### src/rtl/mult_ctrl_pkg.sv
// Shared types and default widths for the multiplier-sharing arbiter slice.
package mult_ctrl_pkg;

    localparam int OP_WIDTH  = 16;
    localparam int RES_WIDTH = 32;

    typedef enum logic [1:0] {
        IDLE,
        ISSUE,
        WAIT_DONE,
        RESPOND
    } arb_state_t;

    // 0 = port 0 (SPI path), 1 = port 1 (UART path)
    typedef logic grant_t;

endpackage

### src/rtl/mult_share_arbiter_if.sv
// Request/response/multiplier bundle; the arbiter is the slave, the requesters and multiplier core sit on the master side.
interface mult_share_arbiter_if #(
    parameter int OP_WIDTH  = mult_ctrl_pkg::OP_WIDTH,
    parameter int RES_WIDTH = mult_ctrl_pkg::RES_WIDTH
);
    logic                 req0_valid;
    logic [OP_WIDTH-1:0]  req0_a;
    logic [OP_WIDTH-1:0]  req0_b;
    logic                 req0_ready;
    logic                 req1_valid;
    logic [OP_WIDTH-1:0]  req1_a;
    logic [OP_WIDTH-1:0]  req1_b;
    logic                 req1_ready;
    logic                 rsp0_valid;
    logic                 rsp1_valid;
    logic [RES_WIDTH-1:0] rsp_result;
    logic                 rsp_err;
    logic                 mul_start;
    logic [OP_WIDTH-1:0]  mul_a;
    logic [OP_WIDTH-1:0]  mul_b;
    logic                 mul_done;
    logic [RES_WIDTH-1:0] mul_result;

    modport master (
        output req0_valid, req0_a, req0_b, req1_valid, req1_a, req1_b,
               mul_done, mul_result,
        input  req0_ready, req1_ready, rsp0_valid, rsp1_valid, rsp_result, rsp_err,
               mul_start, mul_a, mul_b
    );

    modport slave (
        input  req0_valid, req0_a, req0_b, req1_valid, req1_a, req1_b,
               mul_done, mul_result,
        output req0_ready, req1_ready, rsp0_valid, rsp1_valid, rsp_result, rsp_err,
               mul_start, mul_a, mul_b
    );

endinterface

### src/rtl/rr_arbiter2.sv
// Two-way round-robin grant, purely combinational (zero latency).
// No backpressure of its own: a tie goes to the port that did not win last.
module rr_arbiter2
    import mult_ctrl_pkg::*;
(
    input  logic [1:0] req,
    input  grant_t     last_grant,
    output logic       gnt_vld,
    output grant_t     gnt
);

    always_comb begin
        gnt_vld = |req;
        gnt     = 1'b0;
        case (req)
            2'b01:   gnt = 1'b0;
            2'b10:   gnt = 1'b1;
            2'b11:   gnt = ~last_grant;
            default: gnt = 1'b0;
        endcase
    end

endmodule

### src/rtl/mult_share_arbiter.sv
// Shares one multiplier between the SPI (port 0) and UART (port 1) requesters; response one cycle after mul_done.
// Requesters are held off (ready low) for the whole accept/issue/wait/respond sequence; a watchdog bounds the wait.
module mult_share_arbiter #(
    parameter int OP_WIDTH       = mult_ctrl_pkg::OP_WIDTH,
    parameter int RES_WIDTH      = mult_ctrl_pkg::RES_WIDTH,
    parameter int TIMEOUT_CYCLES = 255
) (
    input  logic                clk,
    input  logic                reset,
    mult_share_arbiter_if.slave bus,
    output logic                busy
);
    import mult_ctrl_pkg::*;

    localparam int CNT_W = $clog2(TIMEOUT_CYCLES + 1);

    arb_state_t           state;
    grant_t               last_grant;
    grant_t               grant_q;
    grant_t               arb_gnt;
    logic                 arb_vld;
    logic                 accept;
    logic [CNT_W-1:0]     cnt;
    logic [OP_WIDTH-1:0]  a_q;
    logic [OP_WIDTH-1:0]  b_q;
    logic [RES_WIDTH-1:0] result_q;
    logic                 err_q;
    logic                 start_q;
    logic                 rsp0_q;
    logic                 rsp1_q;

    rr_arbiter2 u_rr (
        .req        ({bus.req1_valid, bus.req0_valid}),
        .last_grant (last_grant),
        .gnt_vld    (arb_vld),
        .gnt        (arb_gnt)
    );

    // Gated by reset so that ready reads 0 while reset is asserted.
    assign accept         = reset && (state == IDLE) && arb_vld;
    assign bus.req0_ready = accept && (arb_gnt == 1'b0);
    assign bus.req1_ready = accept && (arb_gnt == 1'b1);

    assign bus.mul_start  = start_q;
    assign bus.mul_a      = a_q;
    assign bus.mul_b      = b_q;
    assign bus.rsp0_valid = rsp0_q;
    assign bus.rsp1_valid = rsp1_q;
    assign bus.rsp_result = result_q;
    assign bus.rsp_err    = err_q;
    assign busy           = (state != IDLE);

    always_ff @(posedge clk or negedge reset) begin
        if (!reset) begin
            state      <= IDLE;
            last_grant <= 1'b1;
            grant_q    <= 1'b0;
            cnt        <= '0;
            a_q        <= '0;
            b_q        <= '0;
            result_q   <= '0;
            err_q      <= 1'b0;
            start_q    <= 1'b0;
            rsp0_q     <= 1'b0;
            rsp1_q     <= 1'b0;
        end else begin
            start_q <= 1'b0;
            rsp0_q  <= 1'b0;
            rsp1_q  <= 1'b0;
            case (state)
                IDLE: begin
                    if (accept) begin
                        a_q        <= arb_gnt ? bus.req1_a : bus.req0_a;
                        b_q        <= arb_gnt ? bus.req1_b : bus.req0_b;
                        grant_q    <= arb_gnt;
                        last_grant <= arb_gnt;
                        cnt        <= '0;
                        start_q    <= 1'b1;
                        state      <= ISSUE;
                    end
                end
                ISSUE: begin
                    // Counts the first WAIT_DONE cycle as 1, so expiry lands after
                    // exactly TIMEOUT_CYCLES cycles spent waiting.
                    cnt   <= cnt + 1'b1;
                    state <= WAIT_DONE;
                end
                WAIT_DONE: begin
                    if (bus.mul_done) begin
                        result_q <= bus.mul_result;
                        err_q    <= 1'b0;
                        rsp0_q   <= ~grant_q;
                        rsp1_q   <= grant_q;
                        state    <= RESPOND;
                    end else if (cnt == CNT_W'(TIMEOUT_CYCLES)) begin
                        result_q <= '0;
                        err_q    <= 1'b1;
                        rsp0_q   <= ~grant_q;
                        rsp1_q   <= grant_q;
                        state    <= RESPOND;
                    end else begin
                        cnt <= cnt + 1'b1;
                    end
                end
                RESPOND: begin
                    state <= IDLE;
                end
                default: begin
                    state <= IDLE;
                end
            endcase
        end
    end

endmodule

### src/flat_wrapper.sv
// flat-port wrapper written by rule: the top's interface ports become plain ports
module mult_share_arbiter_flat import mult_ctrl_pkg::*;
#(
    parameter int OP_WIDTH       = mult_ctrl_pkg::OP_WIDTH,
    parameter int RES_WIDTH      = mult_ctrl_pkg::RES_WIDTH,
    parameter int TIMEOUT_CYCLES = 255
)
  (clk, reset, busy, bus_req0_valid, bus_req0_a, bus_req0_b, bus_req1_valid, bus_req1_a, bus_req1_b, bus_mul_done, bus_mul_result, bus_req0_ready, bus_req1_ready, bus_rsp0_valid, bus_rsp1_valid, bus_rsp_result, bus_rsp_err, bus_mul_start, bus_mul_a, bus_mul_b);
  mult_share_arbiter_if #(.OP_WIDTH(OP_WIDTH), .RES_WIDTH(RES_WIDTH)) bus_i ();
  input  logic clk;
  input  logic reset;
  output logic busy;
  input wire logic [$bits(bus_i.req0_valid)-1:0] bus_req0_valid;
  input wire logic [$bits(bus_i.req0_a)-1:0] bus_req0_a;
  input wire logic [$bits(bus_i.req0_b)-1:0] bus_req0_b;
  input wire logic [$bits(bus_i.req1_valid)-1:0] bus_req1_valid;
  input wire logic [$bits(bus_i.req1_a)-1:0] bus_req1_a;
  input wire logic [$bits(bus_i.req1_b)-1:0] bus_req1_b;
  input wire logic [$bits(bus_i.mul_done)-1:0] bus_mul_done;
  input wire logic [$bits(bus_i.mul_result)-1:0] bus_mul_result;
  output wire logic [$bits(bus_i.req0_ready)-1:0] bus_req0_ready;
  output wire logic [$bits(bus_i.req1_ready)-1:0] bus_req1_ready;
  output wire logic [$bits(bus_i.rsp0_valid)-1:0] bus_rsp0_valid;
  output wire logic [$bits(bus_i.rsp1_valid)-1:0] bus_rsp1_valid;
  output wire logic [$bits(bus_i.rsp_result)-1:0] bus_rsp_result;
  output wire logic [$bits(bus_i.rsp_err)-1:0] bus_rsp_err;
  output wire logic [$bits(bus_i.mul_start)-1:0] bus_mul_start;
  output wire logic [$bits(bus_i.mul_a)-1:0] bus_mul_a;
  output wire logic [$bits(bus_i.mul_b)-1:0] bus_mul_b;
  assign bus_i.req0_valid = bus_req0_valid;
  assign bus_i.req0_a = bus_req0_a;
  assign bus_i.req0_b = bus_req0_b;
  assign bus_i.req1_valid = bus_req1_valid;
  assign bus_i.req1_a = bus_req1_a;
  assign bus_i.req1_b = bus_req1_b;
  assign bus_i.mul_done = bus_mul_done;
  assign bus_i.mul_result = bus_mul_result;
  assign bus_req0_ready = bus_i.req0_ready;
  assign bus_req1_ready = bus_i.req1_ready;
  assign bus_rsp0_valid = bus_i.rsp0_valid;
  assign bus_rsp1_valid = bus_i.rsp1_valid;
  assign bus_rsp_result = bus_i.rsp_result;
  assign bus_rsp_err = bus_i.rsp_err;
  assign bus_mul_start = bus_i.mul_start;
  assign bus_mul_a = bus_i.mul_a;
  assign bus_mul_b = bus_i.mul_b;
  mult_share_arbiter #(.OP_WIDTH(OP_WIDTH), .RES_WIDTH(RES_WIDTH), .TIMEOUT_CYCLES(TIMEOUT_CYCLES)) u_core (.clk(clk), .reset(reset), .bus(bus_i), .busy(busy));
endmodule
### config.mk
export PLATFORM = asap7
export DESIGN_NAME = mult_share_arbiter_flat
export DESIGN_NICKNAME = d
export VERILOG_FILES = /design/src/rtl/mult_ctrl_pkg.sv /design/src/rtl/mult_share_arbiter_if.sv /design/src/rtl/rr_arbiter2.sv /design/src/rtl/mult_share_arbiter.sv /design/src/flat_wrapper.sv
export SDC_FILE = /design/constraint.sdc
export NUM_CORES = 1
export LEC_CHECK = 0
export ABC_AREA = 1
export BUFFER_PORTS_ARGS = -buffer_cell BUFx4_ASAP7_75t_R
export CAP_MARGIN = 20
export CORE_MARGIN = 1.5
export CORE_UTILIZATION = 46
export CORNER = WC
export CTS_CLUSTER_DIAMETER = 20
export DETAILED_ROUTE_END_ITERATION = 12
export PLACE_DENSITY = 0.9
export SLEW_MARGIN = 20
export SYNTH_ARGS = -nofsm -noshare
export SYNTH_HDL_FRONTEND = slang
export SYNTH_SLANG_ARGS = --single-unit
### constraint.sdc
# times in ps, capacitances in fF
create_clock -name clk -period 380 [get_ports clk]
set_clock_uncertainty 10 [all_clocks]
set_input_delay 57 -clock clk [delete_from_list [all_inputs] [get_ports clk]]
set_output_delay 57 -clock clk [all_outputs]
set_load 1 [all_outputs]
==> results.tsv, run 1 <==
stage	metric	value	unit
placed_design	Placed Cells incl. Taps	777	
logic_synthesis	Avg Cell Area, Syn	0.138	sq um
pwr	Total Power	1080	uW
drt	1st-iter DRT viols	101	
critical_path	CP Launch Point	u_core.state[0]	
critical_path	Reg2Reg Launch Point	u_core.state[1]	
global_routing	gr usage total	8.54	%
clock_tree	Num CTS Buffers	9	
timing	setup violators final	54	
global_routing	GR Layer Usage M2	18.4	%
floorplanning	chip height	14.4	um
flow_run	Max-Cap Viols	0	
timing	Tcrit/Tclk final	110	%
final_layout	share of cells above drive strength 1	40.9	%
clock_tree	CTS tree	done	
floorplanning	Chip Width	14.4	um
logic_synthesis	top cells by count, synth	INVx1 (89), DFFASRHQNx1 (80), AO21x1 (56), NAND2x1 (56), OAI21x1 (50)	
timing	Final Max Slew Viols	0	
logic_synthesis	Syn Inst Count	436	
logic_synthesis	Seq cells post-synth	80	
placed_design	DP HPWL	1140	um
timing	Max Freq	2390	MHz
global_routing	first-pass GRT wire length	2330	um
timing	worst slew pin tran	191	ps
drt	detailed-route DRC error count	0	
critical_path	Worst Setup End Kind	output port	
drt	routed len/inst	1.77	um
timing	Fin. Hold Viols	0	
critical_path	data arrival time of the critical path	352	ps
global_routing	GR Util M4	5.43	%
critical_path	Worst Path Max Fanout	3	
final_layout	area grow syn2layout	51.7	%
pwr	Pleak	1.00	uW
critical_path	crit path launch type	flop	
logic_synthesis	most common cell in the netlist	INVx1	
global_routing	vias in the first global route	4701	
timing	final worst-path setup slack	-39.2	ps
placed_design	Buffers on Ports	171	
floorplanning	Top Ports	172	
placed_design	gp weighted congestion	0.555	
pwr	Int Power	697	uW
timing	RSZ-0062 raised after global routing	yes	
final_layout	Filler cells	573	
floorplanning	# rows	41	
pwr	Clock Power Share	11.8	%
clock_tree	Clock Sink Count	80	
global_routing	Most Used Layer, Global Route	M2	
drt	vias per cell	5.77	
final_layout	Final nets	864	
status	failing checks	setup timing	
final_layout	ANT cells	0	
global_routing	M3 Usage GRT	15.9	%
logic_synthesis	yosys warns	1	
logic_synthesis	Async SR Flop Fraction	100	%
drt	routed via count	4905	
logic_synthesis	largest area contributor in the netlist	DFFASRHQNx1	
status	outcome	finished, violations left	
pwr	worst IR drop on VDD	4.31	mV
floorplanning	die area	208	sq um
drt	First-pass DRT Iterations	3	
critical_path	CP Class	reg2out	
clock_tree	H-tree depth	3	
logic_synthesis	Synth Flop Type	DFFASRHQNx1	
global_routing	largest net degree at the start of global routing	81	
logic_synthesis	post-synth top area share	50.5	%
floorplanning	Core Area	126	sq um
pwr	PwrDens	11900	nW/um^2
critical_path	Reg2Reg Depth	9	
clock_tree	clock slew seen by the registers of the worst setup and hold paths	36	ps
global_routing	global route overflow	0	
clock_tree	Clk Latency, worst-skew pair	91	ps
pwr	switching power	386	uW
timing	WHS	15.6	ps
critical_path	reg-to-reg endpoint	u_core.bus.rsp_result[3]	
timing	min Tclk post-route	419	ps
critical_path	end of the critical path	bus_req0_ready	
logic_synthesis	Syn Std Cell Area	60.1	sq um
critical_path	Worst EP required	313	ps
logic_synthesis	Area contributors post-synth	DFFASRHQNx1 (50%), OAI21x1 (9.7%), AO21x1 (8.2%)	
pwr	sequential share of power	35.3	%
critical_path	R2R Setup Slk	-28	ps
final_layout	Non-Filler Instances	850	
floorplanning	initial core utilization	47.6	%
timing	Slew HR	40.3	%
logic_synthesis	number of library cell types mapped by synthesis	23	
drt	routed wire length	1500	um
drt	DRT antenna net count	0	
clock_tree	Clock Root Buffer	BUFx4	
pwr	Comb pwr share	52.9	%
logic_synthesis	post-synthesis sequential area ratio	50.5	%
hold_path	Worst Hold Class	in2reg	
pwr	switch share	35.6	%
clock_tree	CTS Buffer Depth	2	
worst min-delay path by stage:
| stage | from | endpoint | depth (start not counted) |
|---|---|---|---|
| 2_1_floorplan | reset | u_core.last_grant | 0 |
| 3_3_place_gp | u_core.bus.rsp_result[29] | u_core.bus.rsp_result[29] | 1 |
| 3_5_place_dp | u_core.bus.rsp_result[29] | u_core.bus.rsp_result[29] | 1 |
| 4_1_cts | bus_req1_b[10] | u_core.bus.mul_b[10] | 4 |
| 5_1_grt | bus_req1_a[11] | u_core.bus.mul_a[11] | 4 |
| 6_report | bus_req1_a[0] | u_core.bus.mul_a[0] | 4 |
cell type report:
cell class | instances | area (sq um) | share of cell area [%]
clock inverters | 3 | 0.262 | 0.288
multi-input cells | 245 | 24.0 | 26.3
tie cells | 80 | 3.50 | 3.84
clock buffers | 13 | 1.57 | 1.73
well taps | 82 | 2.39 | 2.62
flip-flops and latches | 80 | 30.3 | 33.3
repair inverters | 3 | 0.277 | 0.304
repair buffers | 252 | 24.7 | 27.1
inverters | 92 | 4.17 | 4.57
power by group through the flow:
| stage | registers [uW] | logic (uW) | clock network (uW) |
|---|---|---|---|
| finish | 382 | 574 | 128 |
| global route | 388 | 606 | 136 |
| CTS | 382 | 552 | 130 |
| detailed placement | 388 | 536 | 0 |
| global placement | 385 | 527 | 0 |
| floorplan | 384 | 325 | 0 |
state kept, by name, indices dropped and copies added, names as in the netlist:
register / flops
u_core.last_grant: 1
u_core.bus.mul_start: 1
u_core.grant_q: 1
u_core.bus.mul_b: 16
u_core.state: 2
u_core.bus.rsp_result: 32
u_core.bus.rsp1_valid: 1
u_core.bus.mul_a: 16
u_core.cnt: 8
u_core.bus.rsp_err: 1
u_core.bus.rsp0_valid: 1
worst max-delay path: stages, from the launching register on:
cell	delay, ps
DFFASRHQNx1	114
NAND2x2	32
NOR2x2	27
BUFx6f	32
NAND2x2	14
INVx2	15
BUFx6f	26
through the flow:
step / cell area [sq um] / worst slack (ps) / setup TNS [ps] / utilization [%]
3_5_place_dp: 84.0 / 10.3 / 0 / 66.6
5_1_grt: 91.2 / -54.9 / -1603 / 72.3
2_1_floorplan: 63.7 / -18.6 / -558 / -
4_1_cts: 89.8 / -41.9 / -105 / 71.2
6_report: 91.2 / -39.2 / -952 / 72.3
3_3_place_gp: 84.0 / 17.0 / 0 / 66.6
routing by layer:
layer | vias up | routed length, um
M7 | - | 0
M6 | 0 | 0
M5 | 2 | 58
M4 | 70 | 224
M3 | 361 | 685
M2 | 2574 | 535
M1 | 1898 | -
placed cells by master (no fill, tap or decap), types with 2 or more instances in the layout:
| master | count |
|---|---|
| BUFx12f | 2 |
| NAND2x2 | 5 |
| BUFx3 | 9 |
| DFFASRHQNx1 | 80 |
| BUFx10 | 2 |
| BUFx6f | 10 |
| INVx1 | 88 |
| BUFx4 | 178 |
| INVx4 | 5 |
| NAND3x1 | 2 |
| AND2x2 | 26 |
| BUFx4f | 3 |
| AOI21x1 | 6 |
| AO21x1 | 56 |
| AND3x1 | 7 |
| TIEHIx1 | 80 |
| NOR2x1 | 30 |
| NAND2x1 | 54 |
| XOR2x2 | 2 |
| BUFx2 | 59 |
| INVx2 | 3 |
| NOR2x2 | 2 |
| OAI21x1 | 50 |
kinds of logic after synthesis:
group                  count (synthesis)  share of synthesized area [%]
AO/OA/AOI/OAI                        113                           19.2
flip-flops                            80                           50.5
buffers and inverters                111                           10.2
XOR/XNOR                               3                          0.801
other                                  1                         0.0728
AND/OR/NAND/NOR                      128                           19.3
what timing repair did:
item,CTS,global route
pin swaps,3,5
hold buffers,41,0
resized for setup,14,24
endpoints found under the setup margin,2,67
endpoints found under the hold margin,41,0
cloned,0,5
setup buffers,8,6
Note: power is estimated with default switching activity, not from simulation.
==> run 2: changes to the inputs <==
--- a/config.mk
+++ b/config.mk
@@ -7,7 +7,7 @@
 export LEC_CHECK = 0
 export ABC_AREA = 1
 export BUFFER_PORTS_ARGS = -buffer_cell BUFx4_ASAP7_75t_R
-export CAP_MARGIN = 20
+export CAP_MARGIN = 5
 export CORE_MARGIN = 1.5
 export CORE_UTILIZATION = 46
 export CORNER = WC
@@ -17,4 +17,6 @@
 export SLEW_MARGIN = 20
 export SYNTH_ARGS = -nofsm -noshare
 export SYNTH_HDL_FRONTEND = slang
+export SYNTH_HIERARCHICAL = 1
+export SYNTH_MINIMUM_KEEP_SIZE = 0
 export SYNTH_SLANG_ARGS = --single-unit
==> run 2 against run 1 <==
The flow still finishes with violations (setup timing). Count of clock-buffer cells in the layout is the same. Synthesized cell count shrank 3.9%. Die area shrank 2.6%. Routed wire length grew 5.8%. Global-route usage grew 0.84 points. Critical endpoint unchanged. Largest cell class unchanged.
==> results.tsv, run 2 <==
stage	metric	value	unit	change
logic_synthesis	number of library cell types mapped by synthesis	23		unchanged
critical_path	CP bufs+invs	3		unchanged
critical_path	Cell Chain, Critical Path	INVx1 -> AOI21x1 -> OR3x1 -> INVx1 -> BUFx4f		was NAND2x2 -> NOR2x2 -> BUFx6f -> NAND2x2 -> INVx2 -> BUFx6f
logic_synthesis	post-synthesis adder-cell area fraction	0	%	unchanged
floorplanning	Chip Width	14.2	um	was 14.4 um
clock_tree	Clock Sink Count	80		unchanged
final_layout	Final Cell Area	93.0	sq um	was 91.2 sq um
placed_design	gp weighted congestion	0.558		was 0.555
logic_synthesis	top cells by count, synth	INVx1 (125), DFFASRHQNx1 (80), AO21x1 (48)		was INVx1 (89), DFFASRHQNx1 (80), AO21x1 (56), NAND2x1 (56), OAI21x1 (50)
clock_tree	H-tree depth	3		unchanged
final_layout	commonest non-fill, non-tap cell in the layout	BUFx4		unchanged
pwr	Pleak	1.02	uW	was 1.00 uW
timing	Slew HR	31.5	%	was 40.3%
timing	min Tclk post-route	402	ps	was 419 ps
logic_synthesis	post-synthesis sequential area ratio	52.2	%	was 50.5%
drt	vias per cell	5.72		was 5.77
clock_tree	Clk Latency, worst-skew pair	93	ps	was 91 ps
logic_synthesis	post-synthesis simple-gate area fraction	11.8	%	was 19.3%
timing	RSZ-0062 raised after global routing	yes		unchanged
global_routing	gr usage total	9.38	%	was 8.54%
timing	WHS	2.18	ps	was 15.6 ps
drt	routed len/inst	1.82	um	was 1.77 um
final_layout	Final nets	890		was 864
timing	worst slew pin tran	219	ps	was 191 ps
final_layout	share of cells above drive strength 1	42.8	%	was 40.9%
global_routing	vias in the first global route	4982		was 4701
pwr	Total Power	1070	uW	was 1080 uW
logic_synthesis	compound-gate portion of the synthesized area	23.6	%	was 19.2%
placed_design	Buffers on Ports	171		unchanged
critical_path	Worst Setup End Kind	output port		unchanged
timing	Final Max Slew Viols	0		unchanged
logic_synthesis	most common cell in the netlist	INVx1		unchanged
hold_path	Worst Hold Class	in2async		was in2reg
timing	final worst-path setup slack	-22.0	ps	was -39.2 ps
drt	First-pass DRT Iterations	3		unchanged
floorplanning	chip height	14.2	um	was 14.4 um
placed_design	DP HPWL	1170	um	was 1140 um
floorplanning	Core Area	124	sq um	was 126 sq um
critical_path	CP Class	reg2out		unchanged
logic_synthesis	largest family of logic cells by synthesized area	compound AO/OA/AOI/OAI gates		was simple AND/OR/NAND/NOR gates
logic_synthesis	largest area contributor in the netlist	DFFASRHQNx1		unchanged
clock_tree	CTS Buffer Depth	2		unchanged
logic_synthesis	Syn Std Cell Area	58.1	sq um	was 60.1 sq um
drt	detailed-route DRC error count	0		unchanged
placed_design	Placed Cells incl. Taps	765		was 777
floorplanning	initial core utilization	47.0	%	was 47.6%
timing	Fin. Hold Viols	0		unchanged
floorplanning	Top Ports	172		unchanged
critical_path	Worst Path Max Fanout	2		was 3
final_layout	most frequent cells in the layout	BUFx4 (178), INVx1 (125), BUFx2 (106)		was BUFx4 (178), INVx1 (88), DFFASRHQNx1 (80), TIEHIx1 (80), BUFx2 (59)
global_routing	global route overflow	0		unchanged
placed_design	area of placed instances	83.2	sq um	was 84.0 sq um
clock_tree	Num CTS Buffers	9		unchanged
clock_tree	clock slew seen by the registers of the worst setup and hold paths	38	ps	was 36 ps
logic_synthesis	Async SR Flop Fraction	100	%	unchanged
global_routing	first-pass GRT wire length	2420	um	was 2330 um
critical_path	Crit-path slowest cell	DFFASRHQNx1		unchanged
drt	routed via count	5010		was 4905
drt	1st-iter DRT viols	60		was 101
status	outcome	finished, violations left		unchanged
final_layout	number of flip-flops in the largest register	32		unchanged
logic_synthesis	Synth Flop Type	DFFASRHQNx1		unchanged
critical_path	Worst EP required	313	ps	about the same
critical_path	slowest stage delay, CP	91	ps	was 114 ps
final_layout	ANT cells	0		unchanged
final_layout	area grow syn2layout	59.9	%	was 51.7%
logic_synthesis	post-synthesis xor/xnor area fraction	0.276	%	was 0.801%
floorplanning	die area	203	sq um	was 208 sq um
timing	Tcrit/Tclk final	106	%	was 110%
critical_path	crit path launch type	flop		unchanged
logic_synthesis	Seq cells post-synth	80		unchanged
pwr	worst IR drop on VDD	8.14	mV	was 4.31 mV
final_layout	Non-Filler Instances	876		was 850
logic_synthesis	Avg Cell Area, Syn	0.139	sq um	was 0.138 sq um
status	failing checks	setup timing		unchanged
drt	routed wire length	1590	um	was 1500 um
logic_synthesis	yosys warns	34		was 1
pwr	PwrDens	11500	nW/um^2	was 11900 nW/um^2
drt	DRT antenna net count	0		unchanged
flow_run	Max-Cap Viols	0		unchanged
critical_path	data arrival time of the critical path	335	ps	was 352 ps
final_layout	Filler cells	522		was 573
logic_synthesis	Syn Inst Count	419		was 436
logic_synthesis	Area contributors post-synth	DFFASRHQNx1 (52%), INVx1 (9.4%), OAI22x1 (8.0%)		was DFFASRHQNx1 (50%), OAI21x1 (9.7%), AO21x1 (8.2%)
critical_path	Top delay family on crit path	flip-flops		unchanged
floorplanning	# rows	41		unchanged
placed_design	Place WS	-11.6	ps	was 10.3 ps
timing	Max Freq	2490	MHz	was 2390 MHz
critical_path	most used cell, CP	INVx1		
clock_tree	CTS tree	done		unchanged
global_routing	largest net degree at the start of global routing	81		unchanged
clock_tree	Clock Root Buffer	BUFx4		unchanged
timing	setup violators final	45		was 54
logic_synthesis	post-synth top area share	52.2	%	was 50.5%
==> run 2: cell count changes after synthesis, sizes merged, moves of 3 or more <==
cell / change
AND2: -21
AND3: -5
AO21: -9
AOI22: +11
BUF: -3
INV: +37
NAND2: -30
OAI21: -27
OAI22: +32
==> run 2: what timing repair did <==
action / 4_1_cts / 5_1_grt
hold buffers: 76 / 0
endpoints found under the hold margin: 65 / 0
resized for setup: 13 / 11
pin swaps: 10 / 10
setup endpoints to repair: 41 / 54
cloned: 0 / 3
setup buffers: 12 / 5
==> run 2: area by class of cell <==
class                      instances  area, sq um  area share (%)
sequential                        80         30.3            32.6
timing repair buffer             296         28.0            30.1
multi-input combinational        193         21.3            22.9
inverter                         129         5.72            6.15
tie                               80         3.50            3.76
tap                               82         2.39            2.57
clock buffer                      13         1.44            1.55
clock inverter                     3        0.292           0.314
==> run 2: path summary, 6_finish.rpt <==
kind / start / endpoint / slack [ps] / depth (start not counted)
worst max-delay path: u_core/last_grant / bus_req0_ready / -22 / 5
worst min-delay path: reset / u_core/cnt[7] / 2 / 2
worst max register to register: u_core/state[0] / u_core/bus.rsp_result[5] / -13 / 8
worst min register to register: u_core/bus.rsp_result[12] / u_core/bus.rsp_result[12] / 72 / 1
max in group asynchronous: reset / u_core/last_grant / 246 / 2
min in group clk: bus_mul_result[17] / u_core/bus.rsp_result[17] / 12 / 4
==> run 2: routing by layer <==
layer	share of wire, %	vias up	routed length [um]	global-route usage [%]
M6	0	0	0	0
M2	31	2577	493	18.6
M5	5.0	0	80	2.80
M3	49	404	776	19.1
M7	0	-	0	0
M1	-	1942	-	-
M4	15	87	239	5.68
==> run 2: through the flow <==
stage	utilization (%)	setup TNS [ps]
after floorplan	-	-1262
after global placement	67.2	-32.6
after detailed placement	67.2	-239
after CTS	74.3	-161
after global routing	75.1	-769
final	75.1	-387
==> run 2: kinds of logic after synthesis <==
| logic type | count (synthesis) |
|---|---|
| xor gates and xnor gates | 1 |
| AOI/OAI and AO/OA | 119 |
| other | 1 |
| and+or+nand+nor | 73 |
| buffers and inverters | 145 |
| DFF | 80 |
==> run 2: where the power goes <==
| group | switching [uW] | internal, uW |
|---|---|---|
| Clock | 67.4 | 56.7 |
| Combinational | 261 | 316 |
| Sequential | 59.8 | 306 |
==> run 3: changes to the inputs <==
--- a/config.mk
+++ b/config.mk
@@ -9,11 +9,12 @@
 export BUFFER_PORTS_ARGS = -buffer_cell BUFx4_ASAP7_75t_R
 export CAP_MARGIN = 5
 export CORE_MARGIN = 1.5
-export CORE_UTILIZATION = 46
+export CORE_UTILIZATION = 47
 export CORNER = WC
+export CTS_BUF_LIST = BUFx8_ASAP7_75t_R
 export CTS_CLUSTER_DIAMETER = 20
 export DETAILED_ROUTE_END_ITERATION = 12
-export PLACE_DENSITY = 0.9
+export PLACE_DENSITY = 0.92
 export SLEW_MARGIN = 20
 export SYNTH_ARGS = -nofsm -noshare
 export SYNTH_HDL_FRONTEND = slang
==> run 3 against run 2 <==
The flow still finishes with violations (setup timing). Hold slack improved by 3.9 ps. Combinational power decreased by 3.5%. Sequential share of layout area increased by 2.0 points. Design area decreased by 5.7%. Cell count decreased by 9.0%. Flip-flop and latch count unchanged.
==> results.tsv, run 3 (synthesis results as in run 2) <==
stage	metric	value	unit	change
pwr	Total Power	1070	uW	about the same
clock_tree	Clk Latency, worst-skew pair	77	ps	was 93 ps
drt	Max Used Layer	M5		unchanged
critical_path	data arrival time of the critical path	413	ps	was 335 ps
critical_path	crit path launch type	flop		unchanged
flow_run	Max-Cap Viols	0		unchanged
drt	1st-iter DRT viols	106		was 60
clock_tree	H-tree depth	3		unchanged
global_routing	gr usage total	8.83	%	was 9.38%
timing	RSZ-0062 raised after global routing	yes		unchanged
drt	DRT antenna net count	0		unchanged
floorplanning	initial core utilization	48.6	%	was 47.0%
timing	setup violators final	11		was 45
final_layout	most frequent cells in the layout	BUFx4 (169), INVx1 (124), DFFASRHQNx1 (80), TIEHIx1 (80), AO21x1 (48)		was BUFx4 (178), INVx1 (125), BUFx2 (106)
final_layout	area grow syn2layout	50.7	%	was 59.9%
clock_tree	clock slew seen by the registers of the worst setup and hold paths	26	ps	was 38 ps
floorplanning	chip height	14.1	um	was 14.2 um
drt	routed wl M3	666	um	was 776 um
placed_design	area of placed instances	83.7	sq um	was 83.2 sq um
final_layout	Non-Filler Instances	797		was 876
clock_tree	CTS tree	done		unchanged
floorplanning	die area	199	sq um	was 203 sq um
final_layout	number of flip-flops in the largest register	32		unchanged
final_layout	Filler cells	563		was 522
final_layout	Final Cell Area	87.6	sq um	was 93.0 sq um
floorplanning	Chip Width	14.1	um	was 14.2 um
timing	Final Max Slew Viols	0		unchanged
timing	final worst-path setup slack	-3.42	ps	was -22.0 ps
drt	routed wire length	1450	um	was 1590 um
timing	WHS	6.12	ps	was 2.18 ps
critical_path	CP Class	reg2reg		was reg2out
critical_path	Worst Path Max Fanout	12		was 2
placed_design	DP HPWL	1170	um	about the same
global_routing	first-pass GRT wire length	2280	um	was 2420 um
final_layout	Multi-input gate area	21.1	sq um	was 21.3 sq um
placed_design	Buffers on Ports	171		unchanged
drt	routed via count	4611		was 5010
pwr	Pleak	0.948	uW	was 1.02 uW
final_layout	Final nets	813		was 890
timing	worst slew pin tran	210	ps	was 219 ps
timing	min Tclk post-route	383	ps	was 402 ps
critical_path	Worst EP required	410	ps	was 313 ps
placed_design	Placed Cells incl. Taps	770		was 765
drt	M2 Routed Length	496	um	was 493 um
critical_path	Worst Setup End Kind	flop		was output port
global_routing	vias in the first global route	4516		was 4982
floorplanning	Core Area	120	sq um	was 124 sq um
clock_tree	Num CTS Buffers	9		unchanged
global_routing	global route overflow	0		unchanged
pwr	worst IR drop on VDD	9.40	mV	was 8.14 mV
timing	Tcrit/Tclk final	101	%	was 106%
status	failing checks	setup timing		unchanged
timing	Slew HR	34.3	%	was 31.5%
pwr	PwrDens	12200	nW/um^2	was 11500 nW/um^2
floorplanning	Top Ports	172		unchanged
clock_tree	Clock Root Buffer	BUFx8		was BUFx4
timing	Setup TNS Final	-15.7	ps	was -387 ps
drt	M4 wire len	203	um	was 239 um
drt	First-pass DRT Iterations	3		unchanged
floorplanning	# rows	40		was 41
clock_tree	CTS Buffer Depth	2		unchanged
drt	routed len/inst	1.82	um	about the same
placed_design	gp weighted congestion	0.564		was 0.558
timing	Fin. Hold Viols	0		unchanged
global_routing	largest net degree at the start of global routing	81		unchanged
status	outcome	finished, violations left		unchanged
timing	Max Freq	2610	MHz	was 2490 MHz
clock_tree	Clock Sink Count	80		unchanged
final_layout	ANT cells	0		unchanged
final_layout	FF+latch area	30.3	sq um	unchanged
final_layout	share of cells above drive strength 1	36.3	%	was 42.8%
drt	vias per cell	5.79		was 5.72
hold_path	Worst Hold Class	in2reg		was in2async
final_layout	commonest non-fill, non-tap cell in the layout	BUFx4		unchanged
drt	detailed-route DRC error count	0		unchanged
==> run 3: cell types whose count changed in the layout (fill, tap and decap cells not counted), sizes merged <==
| cell | before | now |
|---|---|---|
| INV | 132 | 135 |
| BUF | 309 | 228 |
| CKINVDC | 0 | 1 |
==> run 3: power by group <==
part	switching (uW)	total, uW	leakage [uW]	internal, uW
combinational	252	557	0.728	304
clock	77.0	149	0.0409	71.8
sequential	58.1	365	0.179	307
==> run 3: worst max-delay path, cell delays in order, from the launching register on <==
cell and delay (ps):
DFFASRHQNx1 107, BUFx3 42, INVx2 15, NOR2x2 20, NAND2x2 30, BUFx6f 31
NAND2x2 20, BUFx6f 44, OAI22x1 25
==> run 3: repair_timing <==
action	CTS	global route
gates resized for setup	8	12
hold buffers	1	0
setup endpoints to repair	5	49
gates cloned	0	1
endpoints found under the hold margin	1	0
pin swaps	5	4
setup buffers	8	2
==> run 3: final timing paths <==
kind                                            from                        end  slack, ps  cells past startpoint
setup / recovery                     u_core/state[0]  u_core/bus.rsp_result[23]         -3                      8
hold / removal                    bus_mul_result[28]  u_core/bus.rsp_result[28]          6                      3
setup reg to reg                     u_core/state[0]  u_core/bus.rsp_result[23]         -3                      8
hold reg to reg            u_core/bus.rsp_result[10]  u_core/bus.rsp_result[10]         73                      1
max in group asynchronous                      reset          u_core/last_grant        222                      2
min in group asynchronous                      reset              u_core/cnt[6]         26                      2
==> run 3: layer usage <==
| layer | up-vias | track usage, % |
|---|---|---|
| M3 | 354 | 17.0 |
| M2 | 2386 | 18.4 |
| M4 | 83 | 5.05 |
| M7 | - | 0 |
| M6 | 0 | 0 |
| M5 | 0 | 3.27 |
| M1 | 1788 | - |
==> run 3: cell type report <==
| class | count | area share (%) |
|---|---|---|
| tie cells | 80 | 3.99 |
| inverters | 129 | 6.56 |
| clock buffers | 9 | 1.80 |
| clock inverters | 7 | 1.01 |
| repair buffers | 219 | 25.3 |
| well taps | 80 | 2.66 |
| multi-input cells | 193 | 24.0 |
| flip-flops and latches | 80 | 34.6 |
==> run 3: stage by stage <==
step	setup WS (ps)	util, %
after global placement	3.71	70.0
after CTS	-2.41	72.7
after floorplan	-60.8	-
after global routing	-17.8	73.3
after detailed placement	-1.48	70.0
final	-3.42	73.3
